`config.mk`:
```
export PLATFORM = ihp-sg13g2
export DESIGN_NAME = mem_port_arbiter_flat
export DESIGN_NICKNAME = d
export VERILOG_FILES = /design/src/rtl/mem_port_arbiter_pkg.sv /design/src/rtl/mem_port_arbiter_if.sv /design/src/rtl/mem_port_arbiter_pick.sv /design/src/rtl/mem_port_arbiter.sv /design/src/flat_wrapper.sv
export SDC_FILE = /design/constraint.sdc
export NUM_CORES = 1
export LEC_CHECK = 0
export BUFFER_PORTS_ARGS = -buffer_cell sg13g2_buf_2
export CAP_MARGIN = 10
export CORE_MARGIN = 20
export CORE_UTILIZATION = 44
export CTS_CLUSTER_DIAMETER = 200
export CTS_CLUSTER_SIZE = 8
export DETAILED_ROUTE_END_ITERATION = 16
export PLACE_DENSITY_LB_ADDON = 0.25
export SYNTH_ARGS = -nofsm -noshare
export SYNTH_HDL_FRONTEND = slang
export SYNTH_SLANG_ARGS = --single-unit
```
`constraint.sdc`:
```
create_clock -name clock -period 0.8 [get_ports clock]
set_input_delay 0.08 -clock clock [delete_from_list [all_inputs] [get_ports clock]]
set_output_delay 0.08 -clock clock [all_outputs]
set_load 0.005 [all_outputs]
```
`src/rtl/mem_port_arbiter_pkg.sv`:
```
// Shared requester ids, FSM encoding and helpers for mem_port_arbiter.
// Build option: MEM_PORT_ARB_RR_EN selects round-robin instead of fixed priority.
package mem_arb_pkg;

    localparam int N_REQ = 3;

    localparam logic [1:0] REQ_FETCH = 2'd0;
    localparam logic [1:0] REQ_DATA  = 2'd1;
    localparam logic [1:0] REQ_DBG   = 2'd2;

    typedef enum logic [1:0] {
        IDLE,
        ACCESS,
        WAIT,
        DONE
    } state_t;

    function automatic logic [1:0] nextId(input logic [1:0] id);
        return (id == REQ_DBG) ? REQ_FETCH : id + 2'd1;
    endfunction

    function automatic logic [N_REQ-1:0] idToOneHot(input logic [1:0] id);
        return N_REQ'(1) << id;
    endfunction

endpackage

```
`src/rtl/mem_port_arbiter_if.sv`:
```
// Requester handshake and memory-side bus of the arbiter; slave = arbiter side, master = requesters/memory.
interface mem_port_arbiter_if
    import mem_arb_pkg::*;
#(
    parameter int DATA_W = 16,
    parameter int ADDR_W = 16
);
    logic [N_REQ-1:0]        req;
    logic [N_REQ-1:0]        we;
    logic [N_REQ*ADDR_W-1:0] addr;
    logic [N_REQ*DATA_W-1:0] wdata;
    logic [N_REQ-1:0]        gnt;
    logic [N_REQ-1:0]        done;
    logic [DATA_W-1:0]       rdata;
    logic                    mem_en;
    logic                    mem_we;
    logic [ADDR_W-1:0]       mem_addr;
    logic [DATA_W-1:0]       mem_wdata;
    logic [DATA_W-1:0]       mem_rdata;
    logic                    busy;
    logic [1:0]              owner;

    modport slave (
        input  req, we, addr, wdata, mem_rdata,
        output gnt, done, rdata, mem_en, mem_we, mem_addr, mem_wdata, busy, owner
    );

    modport master (
        output req, we, addr, wdata, mem_rdata,
        input  gnt, done, rdata, mem_en, mem_we, mem_addr, mem_wdata, busy, owner
    );

endinterface

```
`src/rtl/mem_port_arbiter_pick.sv`:
```
// Combinational winner selection for mem_port_arbiter.
// MEM_PORT_ARB_RR_EN: round-robin from i_ptr; otherwise fixed priority 1 > 0 > 2.
module mem_arb_pick
    import mem_arb_pkg::*;
(
    input  logic [N_REQ-1:0] i_req,
`ifdef MEM_PORT_ARB_RR_EN
    input  logic [1:0]       i_ptr,
`endif
    output logic [1:0]       o_winner,
    output logic             o_valid
);

`ifdef MEM_PORT_ARB_RR_EN
    logic [1:0] w_cand0;
    logic [1:0] w_cand1;
    logic [1:0] w_cand2;

    assign w_cand0 = i_ptr;
    assign w_cand1 = nextId(w_cand0);
    assign w_cand2 = nextId(w_cand1);

    // Candidates are tested farthest-first so the one nearest the pointer overrides.
    always_comb begin
        o_winner = REQ_FETCH;
        o_valid  = |i_req;
        if (i_req[w_cand2]) o_winner = w_cand2;
        if (i_req[w_cand1]) o_winner = w_cand1;
        if (i_req[w_cand0]) o_winner = w_cand0;
    end
`else
    always_comb begin
        o_winner = REQ_FETCH;
        o_valid  = |i_req;
        if (i_req[REQ_DBG])   o_winner = REQ_DBG;
        if (i_req[REQ_FETCH]) o_winner = REQ_FETCH;
        if (i_req[REQ_DATA])  o_winner = REQ_DATA;
    end
`endif

endmodule

```
`src/rtl/mem_port_arbiter.sv`:
```
// Shares one single-port memory between fetch, load/store and debug with one access in flight.
// Build option: MEM_PORT_ARB_RR_EN enables round-robin arbitration (default fixed priority).
module mem_port_arbiter
    import mem_arb_pkg::*;
#(
    parameter int DATA_W  = 16,
    parameter int ADDR_W  = 16,
    parameter int MEM_LAT = 1
) (
    input  logic              clock,
    input  logic              reset_n,
    mem_port_arbiter_if.slave bus
);

    localparam logic [1:0] WAIT_LAST = (MEM_LAT > 1) ? 2'(MEM_LAT - 2) : 2'd0;

    state_t             r_state;
    state_t             w_next;
    logic [1:0]         r_owner;
    logic [1:0]         r_cnt;
    logic               r_we;
    logic [ADDR_W-1:0]  r_addr;
    logic [DATA_W-1:0]  r_wdata;
    logic [DATA_W-1:0]  r_rdata;
    logic [N_REQ-1:0]   r_done;
    logic [1:0]         w_winner;
    logic               w_valid;
    logic               w_launch;
    logic               w_access;
    logic               w_readDone;

`ifdef MEM_PORT_ARB_RR_EN
    logic [1:0] r_ptr;
`endif

    mem_arb_pick u_pick (
        .i_req    (bus.req),
`ifdef MEM_PORT_ARB_RR_EN
        .i_ptr    (r_ptr),
`endif
        .o_winner (w_winner),
        .o_valid  (w_valid)
    );

    always_comb begin
        w_next   = r_state;
        w_launch = 1'b0;
        case (r_state)
            IDLE, DONE: begin
                if (w_valid) begin
                    w_launch = 1'b1;
                    w_next   = ACCESS;
                end else begin
                    w_next = IDLE;
                end
            end
            ACCESS:  w_next = (MEM_LAT == 1) ? DONE : WAIT;
            WAIT:    if (r_cnt == WAIT_LAST) w_next = DONE;
            default: w_next = IDLE;
        endcase
    end

    always_ff @(posedge clock or negedge reset_n) begin
        if (!reset_n) begin
            r_state <= IDLE;
            r_owner <= REQ_FETCH;
            r_cnt   <= 2'd0;
            r_we    <= 1'b0;
            r_addr  <= '0;
            r_wdata <= '0;
            r_rdata <= '0;
            r_done  <= '0;
        end else begin
            r_state <= w_next;
            r_done  <= (w_next == DONE) ? idToOneHot(r_owner) : '0;
            r_cnt   <= (r_state == WAIT && r_cnt != WAIT_LAST) ? r_cnt + 2'd1 : 2'd0;
            if (w_launch) begin
                r_owner <= w_winner;
                r_we    <= bus.we[w_winner];
                r_addr  <= bus.addr[w_winner*ADDR_W +: ADDR_W];
                r_wdata <= bus.wdata[w_winner*DATA_W +: DATA_W];
            end
            if (w_readDone) r_rdata <= bus.mem_rdata;
        end
    end

`ifdef MEM_PORT_ARB_RR_EN
    always_ff @(posedge clock or negedge reset_n) begin
        if (!reset_n) begin
            r_ptr <= REQ_FETCH;
        end else if (r_state == ACCESS) begin
            r_ptr <= nextId(r_owner);
        end
    end
`endif

    assign w_access   = (r_state == ACCESS);
    assign w_readDone = (r_state == DONE) && !r_we;

    assign bus.gnt       = w_access ? idToOneHot(r_owner) : '0;
    assign bus.mem_en    = w_access;
    assign bus.mem_we    = w_access & r_we;
    assign bus.mem_addr  = w_access ? r_addr : '0;
    assign bus.mem_wdata = w_access ? r_wdata : '0;
    assign bus.done      = r_done;
    assign bus.busy      = (r_state != IDLE);
    assign bus.owner     = r_owner;
    // Memory data arrives in the done cycle itself, so it bypasses the hold register then.
    assign bus.rdata     = w_readDone ? bus.mem_rdata : r_rdata;

endmodule

```
`src/flat_wrapper.sv`:
```
// flat-port wrapper written by rule: the top's interface ports become plain ports
module mem_port_arbiter_flat import mem_arb_pkg::*;
#(
    parameter int DATA_W  = 16,
    parameter int ADDR_W  = 16,
    parameter int MEM_LAT = 1
)
  (clock, reset_n, bus_req, bus_we, bus_addr, bus_wdata, bus_mem_rdata, bus_gnt, bus_done, bus_rdata, bus_mem_en, bus_mem_we, bus_mem_addr, bus_mem_wdata, bus_busy, bus_owner);
  mem_port_arbiter_if #(.DATA_W(DATA_W), .ADDR_W(ADDR_W)) bus_i ();
  input  logic clock;
  input  logic reset_n;
  input wire logic [$bits(bus_i.req)-1:0] bus_req;
  input wire logic [$bits(bus_i.we)-1:0] bus_we;
  input wire logic [$bits(bus_i.addr)-1:0] bus_addr;
  input wire logic [$bits(bus_i.wdata)-1:0] bus_wdata;
  input wire logic [$bits(bus_i.mem_rdata)-1:0] bus_mem_rdata;
  output wire logic [$bits(bus_i.gnt)-1:0] bus_gnt;
  output wire logic [$bits(bus_i.done)-1:0] bus_done;
  output wire logic [$bits(bus_i.rdata)-1:0] bus_rdata;
  output wire logic [$bits(bus_i.mem_en)-1:0] bus_mem_en;
  output wire logic [$bits(bus_i.mem_we)-1:0] bus_mem_we;
  output wire logic [$bits(bus_i.mem_addr)-1:0] bus_mem_addr;
  output wire logic [$bits(bus_i.mem_wdata)-1:0] bus_mem_wdata;
  output wire logic [$bits(bus_i.busy)-1:0] bus_busy;
  output wire logic [$bits(bus_i.owner)-1:0] bus_owner;
  assign bus_i.req = bus_req;
  assign bus_i.we = bus_we;
  assign bus_i.addr = bus_addr;
  assign bus_i.wdata = bus_wdata;
  assign bus_i.mem_rdata = bus_mem_rdata;
  assign bus_gnt = bus_i.gnt;
  assign bus_done = bus_i.done;
  assign bus_rdata = bus_i.rdata;
  assign bus_mem_en = bus_i.mem_en;
  assign bus_mem_we = bus_i.mem_we;
  assign bus_mem_addr = bus_i.mem_addr;
  assign bus_mem_wdata = bus_i.mem_wdata;
  assign bus_busy = bus_i.busy;
  assign bus_owner = bus_i.owner;
  mem_port_arbiter #(.DATA_W(DATA_W), .ADDR_W(ADDR_W), .MEM_LAT(MEM_LAT)) u_core (.clock(clock), .reset_n(reset_n), .bus(bus_i));
endmodule
```
==> flow_metrics.py, run 1 <==
metrics = {
    "pwr": {
        "ir_worst_vdd_mv": 24.1,
        "p_leak_uw": 0.320,
        "powerDensity_nw_per_um2": 1730,
    },
    "global_routing": {
        "grt.metal3_usage": 0.151,
        "grt_first_pass_wirelength_mm": 26.9,
        "gr-usage-all-layers": 0.0953,
        "grtUsagemetal4": 0,
        "grt_overflow": 0,
        "grt_pass1_vias": 3892,
        "gr-max-usage-layer": "Metal2",
        "antenna_found_initial": 0,
        "metal2_usage": 0.241,
        "grt_max_degree": 17,
    },
    "cells_and_area": {
        "drive_above_1_share": 0.400,
        "n_antenna_cell": 0,
        "syn2layout_area_growth_pct": 60.7,
        "final_cells": 705,
        "n_fill_cell": 603,
        "post-route-cell-area_sq_um": 9990,
        "fin_nets": 821,
        "finish.utilization": 0.743,
    },
    "logic_synthesis": {
        "ys_ff_latch": 58,
        "synth_fp_nets": 525,
        "synthTopCellsByArea": "dfrbpq_1, o21ai_1, and2_1",
        "synth_top_area_share": 0.457,
        "synth_flop_cell": "dfrbpq_1",
        "yosysMostFrequentCell": "o21ai_1",
        "seq_area_frac_synth": 0.457,
        "syn_area_sq_um": 6220,
        "synth.avg_cell_area_sq_um": 15.3,
        "ys_types": 22,
        "syn_inst": 405,
        "yosysWarningCount": 1,
        "yosysTopAreaCell": "dfrbpq_1",
        "yosys-top-cells-count": "o21ai_1, and2_1, dfrbpq_1",
    },
    "critical_path": {
        "arrival_ns": 1.15,
        "cp_data_required_time_ns": 0.72,
        "crit_path_end_kind": "output port",
        "cp-start-kind": "flip-flop",
        "crit_fanout": 6,
        "crit_type": "flip-flop to output port",
    },
    "timing": {
        "skew_ns": 0.00454,
        "min_period_over_period": 1.54,
        "clock.fmax_mhz": 813,
        "min_period_ns": 1.23,
        "worst_pin_slew_ns": 0.241,
        "maxSlewViolCount": 0,
        "relSlewSlack": 0.904,
        "fin_ws_ns": -0.430,
        "setup_viol": 110,
        "rsz0062_at_grt": "true",
        "hold_viol_final": 2,
        "drv_fanout": 1,
        "whs_ns": -0.0415,
    },
    "die": {
        "dieArea_sq_um": 25200,
        "nWellTaps": 0,
        "dieWidth_um": 159,
        "initial_utilization": 0.462,
        "core_region_area_sq_um": 13400,
        "num_rows": 30,
        "die_h_um": 159,
        "io_pins": 179,
    },
    "route": {
        "vias": 3757,
        "first_iter_violations": 204,
        "viasPerCell": 5.33,
        "totalWireLength_mm": 18.5,
        "firstDrtPassIters": 4,
        "ant_nets": 0,
        "wl_per_cell_um": 26.2,
        "wl_metal4_um": 505,
        "drcViolationCount": 0,
        "metal3_length_mm": 7.99,
        "metal2Wirelength_mm": 9.97,
    },
    "run_status": {
        "violations": "negative hold slack, max-fanout violations, negative setup slack",
        "run_status": "complete, but fails checks",
    },
    "clock_tree": {
        "numCtsBuffers": 17,
        "insertion_delay_ns": 0.33,
        "clock_sinks": 58,
        "cts_tree": "built",
        "clk_pin_slew_worst_paths_ns": 0.03,
        "cts_buffer_depth": 2,
        "ctsHtreeMaxLevel": 4,
        "root_buffer": "buf_4",
    },
    "run": {
        "drv_cap": 0,
    },
    "placement": {
        "hpwl_mm": 14.3,
        "place_inst": 635,
        "place_ws_ns": -0.133,
        "place_area_sq_um": 8560,
        "place.gp.congestion": 0.604,
        "io_buffer_count": 178,
    },
    "min_path": {
        "min_path_type": "primary input to flip-flop",
    },
}
==> cell usage in the layout, fill, tap and decap left out <==
| cell | instances |
|---|---|
| a21oi_1 | 1 |
| a21oi_2 | 4 |
| and2_1 | 66 |
| buf_1 | 50 |
| buf_16 | 9 |
| buf_2 | 200 |
| buf_4 | 9 |
| buf_8 | 50 |
| dfrbpq_1 | 56 |
| dfrbpq_2 | 2 |
| dlygate4sd3_1 | 11 |
| inv_1 | 8 |
| inv_4 | 1 |
| inv_8 | 1 |
| mux2_1 | 16 |
| nand2b_1 | 36 |
| nand2b_2 | 2 |
| nand3_1 | 1 |
| nand3b_1 | 1 |
| nor2_1 | 2 |
| nor2_2 | 3 |
| nor2b_1 | 1 |
| nor3_1 | 1 |
| nor3_2 | 1 |
| o21ai_1 | 134 |
| or2_1 | 36 |
| or3_1 | 1 |
| xnor2_1 | 2 |
==> stage by stage <==
stage               power (uW)  TNS (ns)  hold WS (ns)
floorplan                 9410   -0.0893         0.177
global placement         12200     -5.39         0.269
detailed placement       12400     -6.33         0.281
CTS                      16500    -25.71       -0.0612
global route             18200    -35.34       -0.0728
finish                   17300    -28.62       -0.0415
==> worst max-delay path: stages, from the launching register on <==
cell and delay (ns):
dfrbpq_2 0.19, buf_8 0.07, nand2b_2 0.14, inv_4 0.08
buf_16 0.09, buf_1 0.08, and2_1 0.09, buf_2 0.07
==> layout make-up <==
class | instances | area [sq um] | share of cell area
Timing Repair Buffer | 312 | 3680 | 0.369
Multi-Input combinational cell | 308 | 3000 | 0.300
Sequential cell | 58 | 2840 | 0.285
Clock buffer | 17 | 392 | 0.0392
Inverter | 4 | 39.9 | 0.00399
Clock inverter | 6 | 32.7 | 0.00327
==> timing repair <==
action,CTS,global route
resized for setup,34,29
setup buffers,30,17
endpoints found under the hold margin,14,3
pin swaps,49,10
endpoints found under the setup margin,103,110
hold buffers,10,1
==> kinds of logic after synthesis <==
group,count (synthesis),share of synthesized area
AND/OR/NAND/NOR,151,0.221
AO/OA/AOI/OAI,139,0.203
flip-flops,58,0.457
buffers and inverters,39,0.0674
multiplexers,16,0.0467
XOR/XNOR,2,0.00467
==> final timing paths <==
check                                   from                 end  slack, ns  cells after the start
max reg2reg                u_core.r_state[1]    u_core.r_addr[3]      -0.21                      7
min reg2reg                  u_core.r_cnt[0]     u_core.r_cnt[0]       0.29                      1
max in group asynchronous            reset_n   u_core.r_wdata[9]       0.11                      3
min                         bus_mem_rdata[2]   u_core.r_rdata[2]      -0.04                      2
min in group asynchronous            reset_n  u_core.r_wdata[12]       0.38                      2
max                        u_core.r_state[1]   bus_mem_wdata[11]      -0.43                      7
==> power by group <==
group,switching [uW],internal (uW)
Sequential,397,5960
Combinational,3400,5150
Clock,872,1530
Total,4670,12600
==> flip-flops by register name, summed over array words and instances, names as in the netlist <==
| name | cells |
|---|---|
| u_core.r_rdata | 16 |
| u_core.r_cnt | 2 |
| u_core.r_addr | 16 |
| u_core.bus.done | 3 |
| u_core.r_state | 2 |
| u_core.bus.owner | 2 |
| u_core.r_we | 1 |
| u_core.r_wdata | 16 |
==> routing by layer <==
layer   share of wire  vias to the layer above
Metal1              -                     2004
Metal2           0.54                     1672
Metal3           0.43                       79
Metal4          0.027                        2
Metal5        0.00081                        -
Power figures use the tool's default switching activity.
==> inputs of run 2 (changes only) <==
==> constraint.sdc (replaced) <==
create_clock -name clock -period 1 [get_ports clock]
set_input_delay 0.1 -clock clock [delete_from_list [all_inputs] [get_ports clock]]
set_output_delay 0.1 -clock clock [all_outputs]
set_load 0.005 [all_outputs]
==> run 2 against run 1 <==
The run ends with max-fanout violations, negative setup slack unresolved; wire length decreased by 3.5%; register-to-register slack improved by 0.17 ns; combinational power decreased by 23%; cell count decreased by 2.7%; via count decreased by 2.7%; worst setup slack improved by 0.19 ns; clock skew about the same; die area unchanged; count of clock-buffer cells in the layout unchanged; sequential power decreased by 20%; total power decreased by 21%; hold slack improved by 0.073 ns.
==> flow_metrics.py, run 2 (synthesis gave the netlist of run 1 again) <==
metrics = {
    "placement": {
        "place.gp.congestion": 0.602,
        "io_buffer_count": 178,
        "hpwl_mm": 14.2,
        "place_inst": 622,
    },
    "critical_path": {
        "rr_endpoint": "u_core.r_wdata[3]",
        "crit_path_end_kind": "output port",
        "cp-startpoint": "u_core.r_state[1]",
        "r2r_setup_slack_ns": -0.04,
        "arrival_ns": 1.14,
        "crit_fanout": 8,
        "r2r_cells": 8,
        "crit_type": "flip-flop to output port",
        "cp_data_required_time_ns": 0.90,
        "rr_startpoint": "u_core.r_state[1]",
        "cp-start-kind": "flip-flop",
    },
    "cells_and_area": {
        "multiInputGateArea_sq_um": 2960,
        "reg_top3": "u_core.r_addr x16, u_core.r_rdata x16, u_core.r_wdata x16",
        "layout_commonest_cell": "buf_2",
        "seqCellArea_sq_um": 2840,
        "n_antenna_cell": 0,
        "final_cells": 686,
        "syn2layout_area_growth_pct": 51.8,
        "n_fill_cell": 660,
        "drive_above_1_share": 0.379,
        "layout_common_cells": "buf_2, o21ai_1, and2_1",
        "finish.utilization": 0.702,
        "fin_nets": 802,
    },
    "timing": {
        "min_period_over_period": 1.24,
        "drv_fanout": 1,
        "min_period_ns": 1.24,
        "skew_ns": 0.00452,
        "fin_ws_ns": -0.245,
        "clock.fmax_mhz": 803,
        "hold_viol_final": 0,
        "relSlewSlack": 0.908,
        "fin_tns_setup_ns": -11.47,
        "setup_viol": 77,
        "worst_pin_slew_ns": 0.231,
        "rsz0062_at_grt": "true",
        "maxSlewViolCount": 0,
    },
    "run": {
        "drv_cap": 0,
    },
    "global_routing": {
        "gr-usage-all-layers": 0.0910,
        "antenna_found_initial": 0,
        "grt_overflow": 0,
        "grt_max_degree": 17,
        "grt_pass1_vias": 3801,
        "grt_first_pass_wirelength_mm": 25.8,
    },
    "route": {
        "ant_nets": 0,
        "metal3_length_mm": 7.92,
        "vias": 3654,
        "wl_per_cell_um": 26.0,
        "metal2Wirelength_mm": 9.62,
        "totalWireLength_mm": 17.8,
        "viasPerCell": 5.33,
        "first_iter_violations": 129,
        "drcViolationCount": 0,
        "wl_metal4_um": 284,
        "firstDrtPassIters": 4,
        "top_layer": "Metal4",
    },
    "clock_tree": {
        "cts_buffer_depth": 2,
        "ctsHtreeMaxLevel": 4,
        "clk_pin_slew_worst_paths_ns": 0.03,
        "cts_tree": "built",
        "insertion_delay_ns": 0.33,
        "clock_sinks": 58,
        "numCtsBuffers": 17,
        "root_buffer": "buf_4",
    },
    "run_status": {
        "violations": "max-fanout violations, negative setup slack",
        "run_status": "complete, but fails checks",
    },
    "pwr": {
        "powerDensity_nw_per_um2": 1440,
        "ir_worst_vdd_mv": 21.0,
        "p_leak_uw": 0.335,
    },
    "die": {
        "dieArea_sq_um": 25200,
        "initial_utilization": 0.462,
        "die_h_um": 159,
        "core_region_area_sq_um": 13400,
        "num_rows": 30,
        "nWellTaps": 0,
        "io_pins": 179,
        "dieWidth_um": 159,
    },
    "min_path": {
        "hold_end": "u_core.r_addr[6]",
        "min_path_type": "primary input to flip-flop",
        "hold_path.startpoint": "bus_addr[22]",
        "whs_path_depth": 4,
    },
}
-- run 2: cell types whose count changed in the layout (fill, tap and decap cells not counted), sizes merged --
cell,before,now
buf,318,308
dlygate4sd3,11,2
-- run 2: critical path, stage by stage, from the launching register on --
cell and delay (ns):
dfrbpq_2 0.19, buf_8 0.08, nand2b_1 0.13, inv_2 0.07, buf_8 0.10, buf_16 0.07, and2_1 0.09, buf_2 0.08
-- run 2: cell type report --
cell class	count	share of cell area
clock inverters	6	0.00346
inverters	4	0.00308
flip-flops and latches	58	0.301
multi-input cells	308	0.314
repair buffers	293	0.337
clock buffers	17	0.0415
-- run 2: stage by stage --
stage / power [uW] / setup slack, ns / hold WS (ns) / area [sq um]
2_1_floorplan: 7470 / 0.157 / 0.197 / 6220
3_3_place_gp: 9370 / 0.0357 / 0.270 / 8180
3_5_place_dp: 9530 / -0.0154 / 0.284 / 8180
4_1_cts: 12100 / -0.250 / 0.0169 / 8990
5_1_grt: 14300 / -0.304 / 0.0244 / 9440
6_report: 13600 / -0.245 / 0.0318 / 9440
-- run 2: what timing repair did --
action / in CTS / in global routing
pin swaps: 9 / 36
gates cloned: 0 / 0
endpoints found under the setup margin: 68 / 81
endpoints found under the hold margin: 2 / 0
hold buffers: 2 / 0
gates resized for setup: 22 / 39
setup buffers: 22 / 19
-- run 2: layer usage --
metal	GRT usage	vias to the layer above
Metal1	-	1964
Metal2	0.227	1632
Metal3	0.146	58
Metal4	0.00107	0
Metal5	0	-
-- run 2: worst max-delay path by stage --
stage / endpoint / slack (ns) / depth (start not counted)
2_1_floorplan: u_core.r_addr[0] / 0.16 / 6
3_3_place_gp: u_core.r_wdata[15] / 0.04 / 5
3_5_place_dp: u_core.r_wdata[13] / -0.02 / 5
4_1_cts: bus_rdata[11] / -0.25 / 6
5_1_grt: bus_mem_wdata[10] / -0.30 / 7
6_report: bus_mem_addr[2] / -0.24 / 7
-- run 2: where the power goes --
group	switching (uW)	internal, uW
sequential	317	4760
clock	674	1220
combinational	2650	3970
total	3640	9950
==> inputs of run 3 (changes only) <==
--- a/config.mk
+++ b/config.mk
@@ -8,10 +8,11 @@
 export BUFFER_PORTS_ARGS = -buffer_cell sg13g2_buf_2
 export CAP_MARGIN = 10
 export CORE_MARGIN = 20
-export CORE_UTILIZATION = 44
+export CORE_UTILIZATION = 45
 export CTS_CLUSTER_DIAMETER = 200
 export CTS_CLUSTER_SIZE = 8
 export DETAILED_ROUTE_END_ITERATION = 16
+export MAX_ROUTING_LAYER = Metal4
 export PLACE_DENSITY_LB_ADDON = 0.25
 export SYNTH_ARGS = -nofsm -noshare
 export SYNTH_HDL_FRONTEND = slang
==> constraint.sdc (replaced) <==
create_clock -name clock -period 1.2 [get_ports clock]
set_input_delay 0.12 -clock clock [delete_from_list [all_inputs] [get_ports clock]]
set_output_delay 0.12 -clock clock [all_outputs]
set_load 0.005 [all_outputs]
==> run 3 against run 2 <==
Sequential cell count is the same; highest routed layer unchanged; register-to-register slack gained 0.15 ns; count of clock-buffer cells in the layout is the same; utilization shrank 5.1 points; total power shrank 30%; largest cell class is now multi-input combinational cells; via count shrank 4.2%; die area shrank 1.7%; the run ends with max-fanout violations unresolved; final area shrank 8.4%.
==> flow_metrics.py, run 3 (synthesis gave the netlist of run 1 again) <==
metrics = {
    "route": {
        "wl_per_cell_um": 25.9,
        "drcViolationCount": 0,
        "totalWireLength_mm": 16.9,
        "firstDrtPassIters": 4,
        "vias": 3499,
        "metal3_length_mm": 7.94,
        "wl_metal4_um": 233,
        "ant_nets": 0,
        "viasPerCell": 5.34,
        "metal2Wirelength_mm": 8.77,
        "first_iter_violations": 136,
    },
    "clock_tree": {
        "root_buffer": "buf_4",
        "insertion_delay_ns": 0.33,
        "cts_buffer_depth": 2,
        "numCtsBuffers": 17,
        "clk_pin_slew_worst_paths_ns": 0.03,
        "ctsHtreeMaxLevel": 4,
        "clock_sinks": 58,
        "cts_tree": "built",
    },
    "placement": {
        "io_buffer_count": 178,
        "place_area_sq_um": 7930,
        "hpwl_mm": 13.8,
        "place_inst": 613,
        "place.gp.congestion": 0.765,
    },
    "critical_path": {
        "rr_endpoint": "u_core.r_addr[5]",
        "cp-start-kind": "flip-flop",
        "cp_slowest_cell": "dfrbpq_2",
        "cp_data_required_time_ns": 1.08,
        "crit_chain": "nand3b_1 -> buf_4 -> buf_2 -> mux2_1 -> buf_2",
        "max_stage_delay_ns": 0.19,
        "crit_fanout": 4,
        "r2r_cells": 5,
        "crit_path_end_kind": "output port",
        "r2r_setup_slack_ns": 0.11,
        "arrival_ns": 1.08,
        "rr_startpoint": "u_core.r_state[0]",
        "cpMostUsedCell": "buf_2",
        "crit_type": "flip-flop to output port",
    },
    "timing": {
        "maxSlewViolCount": 0,
        "rsz0062_at_grt": "true",
        "hold_viol_final": 0,
        "skew_ns": 0.00417,
        "relSlewSlack": 0.876,
        "min_period_ns": 1.20,
        "min_period_over_period": 0.997,
        "setup_viol": 0,
        "drv_fanout": 1,
        "worst_pin_slew_ns": 0.311,
        "fin_tns_setup_ns": 0,
        "clock.fmax_mhz": 836,
    },
    "cells_and_area": {
        "n_antenna_cell": 0,
        "final_cells": 655,
        "reg_top3": "u_core.r_addr x16, u_core.r_rdata x16, u_core.r_wdata x16",
        "drive_above_1_share": 0.327,
        "fin_nets": 771,
        "layout_common_cells": "buf_2, o21ai_1, and2_1",
        "n_fill_cell": 694,
        "layout_commonest_cell": "buf_2",
        "post-route-cell-area_sq_um": 8640,
        "finish.utilization": 0.651,
        "syn2layout_area_growth_pct": 39.1,
    },
    "die": {
        "num_rows": 30,
        "die_h_um": 158,
        "dieWidth_um": 158,
        "core_region_area_sq_um": 13300,
        "dieArea_sq_um": 24800,
        "io_pins": 179,
        "nWellTaps": 0,
        "initial_utilization": 0.468,
    },
    "pwr": {
        "powerDensity_nw_per_um2": 1090,
        "power.total_uw": 9450,
        "p_leak_uw": 0.354,
        "ir_worst_vdd_mv": 16.3,
    },
    "run_status": {
        "violations": "max-fanout violations",
        "run_status": "complete, but fails checks",
    },
    "global_routing": {
        "grt_overflow": 0,
        "grt_max_degree": 17,
        "antenna_found_initial": 0,
        "grt_pass1_vias": 3673,
        "gr-usage-all-layers": 0.126,
        "grt_first_pass_wirelength_mm": 24.8,
    },
    "run": {
        "drv_cap": 0,
    },
    "min_path": {
        "min_path_type": "primary input to flip-flop",
        "hold_path.startpoint": "bus_mem_rdata[11]",
        "hold_end": "u_core.r_rdata[11]",
        "whs_path_depth": 2,
    },
}
-- run 3: metal layers --
metal	vias to the layer above	GRT usage	share of wire
Metal5	-	-	0
Metal4	0	0.00281	0.014
Metal3	35	0.154	0.47
Metal2	1555	0.213	0.52
Metal1	1909	-	-
-- run 3: final cells by class --
type	count	area, sq um	area share
repair buffers	262	2380	0.276
multi-input cells	308	2960	0.342
clock inverters	6	32.7	0.00378
flip-flops and latches	58	2850	0.329
inverters	4	32.7	0.00378
clock buffers	17	392	0.0453
-- run 3: stage by stage --
stage	hold WS [ns]	setup slack (ns)
final	0.0160	0.00340
after global routing	0.00338	-0.0558
after CTS	0.000357	-0.00414
after detailed placement	0.282	0.0882
after global placement	0.270	0.157
after floorplan	0.217	0.357
-- run 3: power by group --
part	internal, uW	switching (uW)
Sequential	3970	268
Combinational	1810	1810
Clock	1020	564
-- run 3: how the worst max path moves through the flow --
stage	start	to	cells after the start
after floorplan	u_core.r_state[1]	u_core.r_addr[0]	6
after global placement	bus_req[2]	u_core.r_wdata[15]	6
after detailed placement	u_core.r_state[1]	u_core.r_addr[5]	5
after CTS	u_core.r_we	bus_rdata[5]	5
after global routing	u_core.r_state[0]	bus_rdata[5]	5
final	u_core.r_we	bus_rdata[15]	5
-- run 3: what timing repair did --
item / in CTS / in global routing
pin swaps: 1 / 1
gates resized for setup: 14 / 2
setup endpoints to repair: 44 / 39
hold buffers: 5 / 2
setup buffers: 2 / 10
gates cloned: 0 / 0
hold endpoints to repair: 5 / 2
-- run 3: critical path, delay by kind of cell, from the launching register on --
family | cells | cell delay [ns]
buf+inv | 3 | 0.30
flops | 1 | 0.19
mux | 1 | 0.18
simple gates | 1 | 0.08
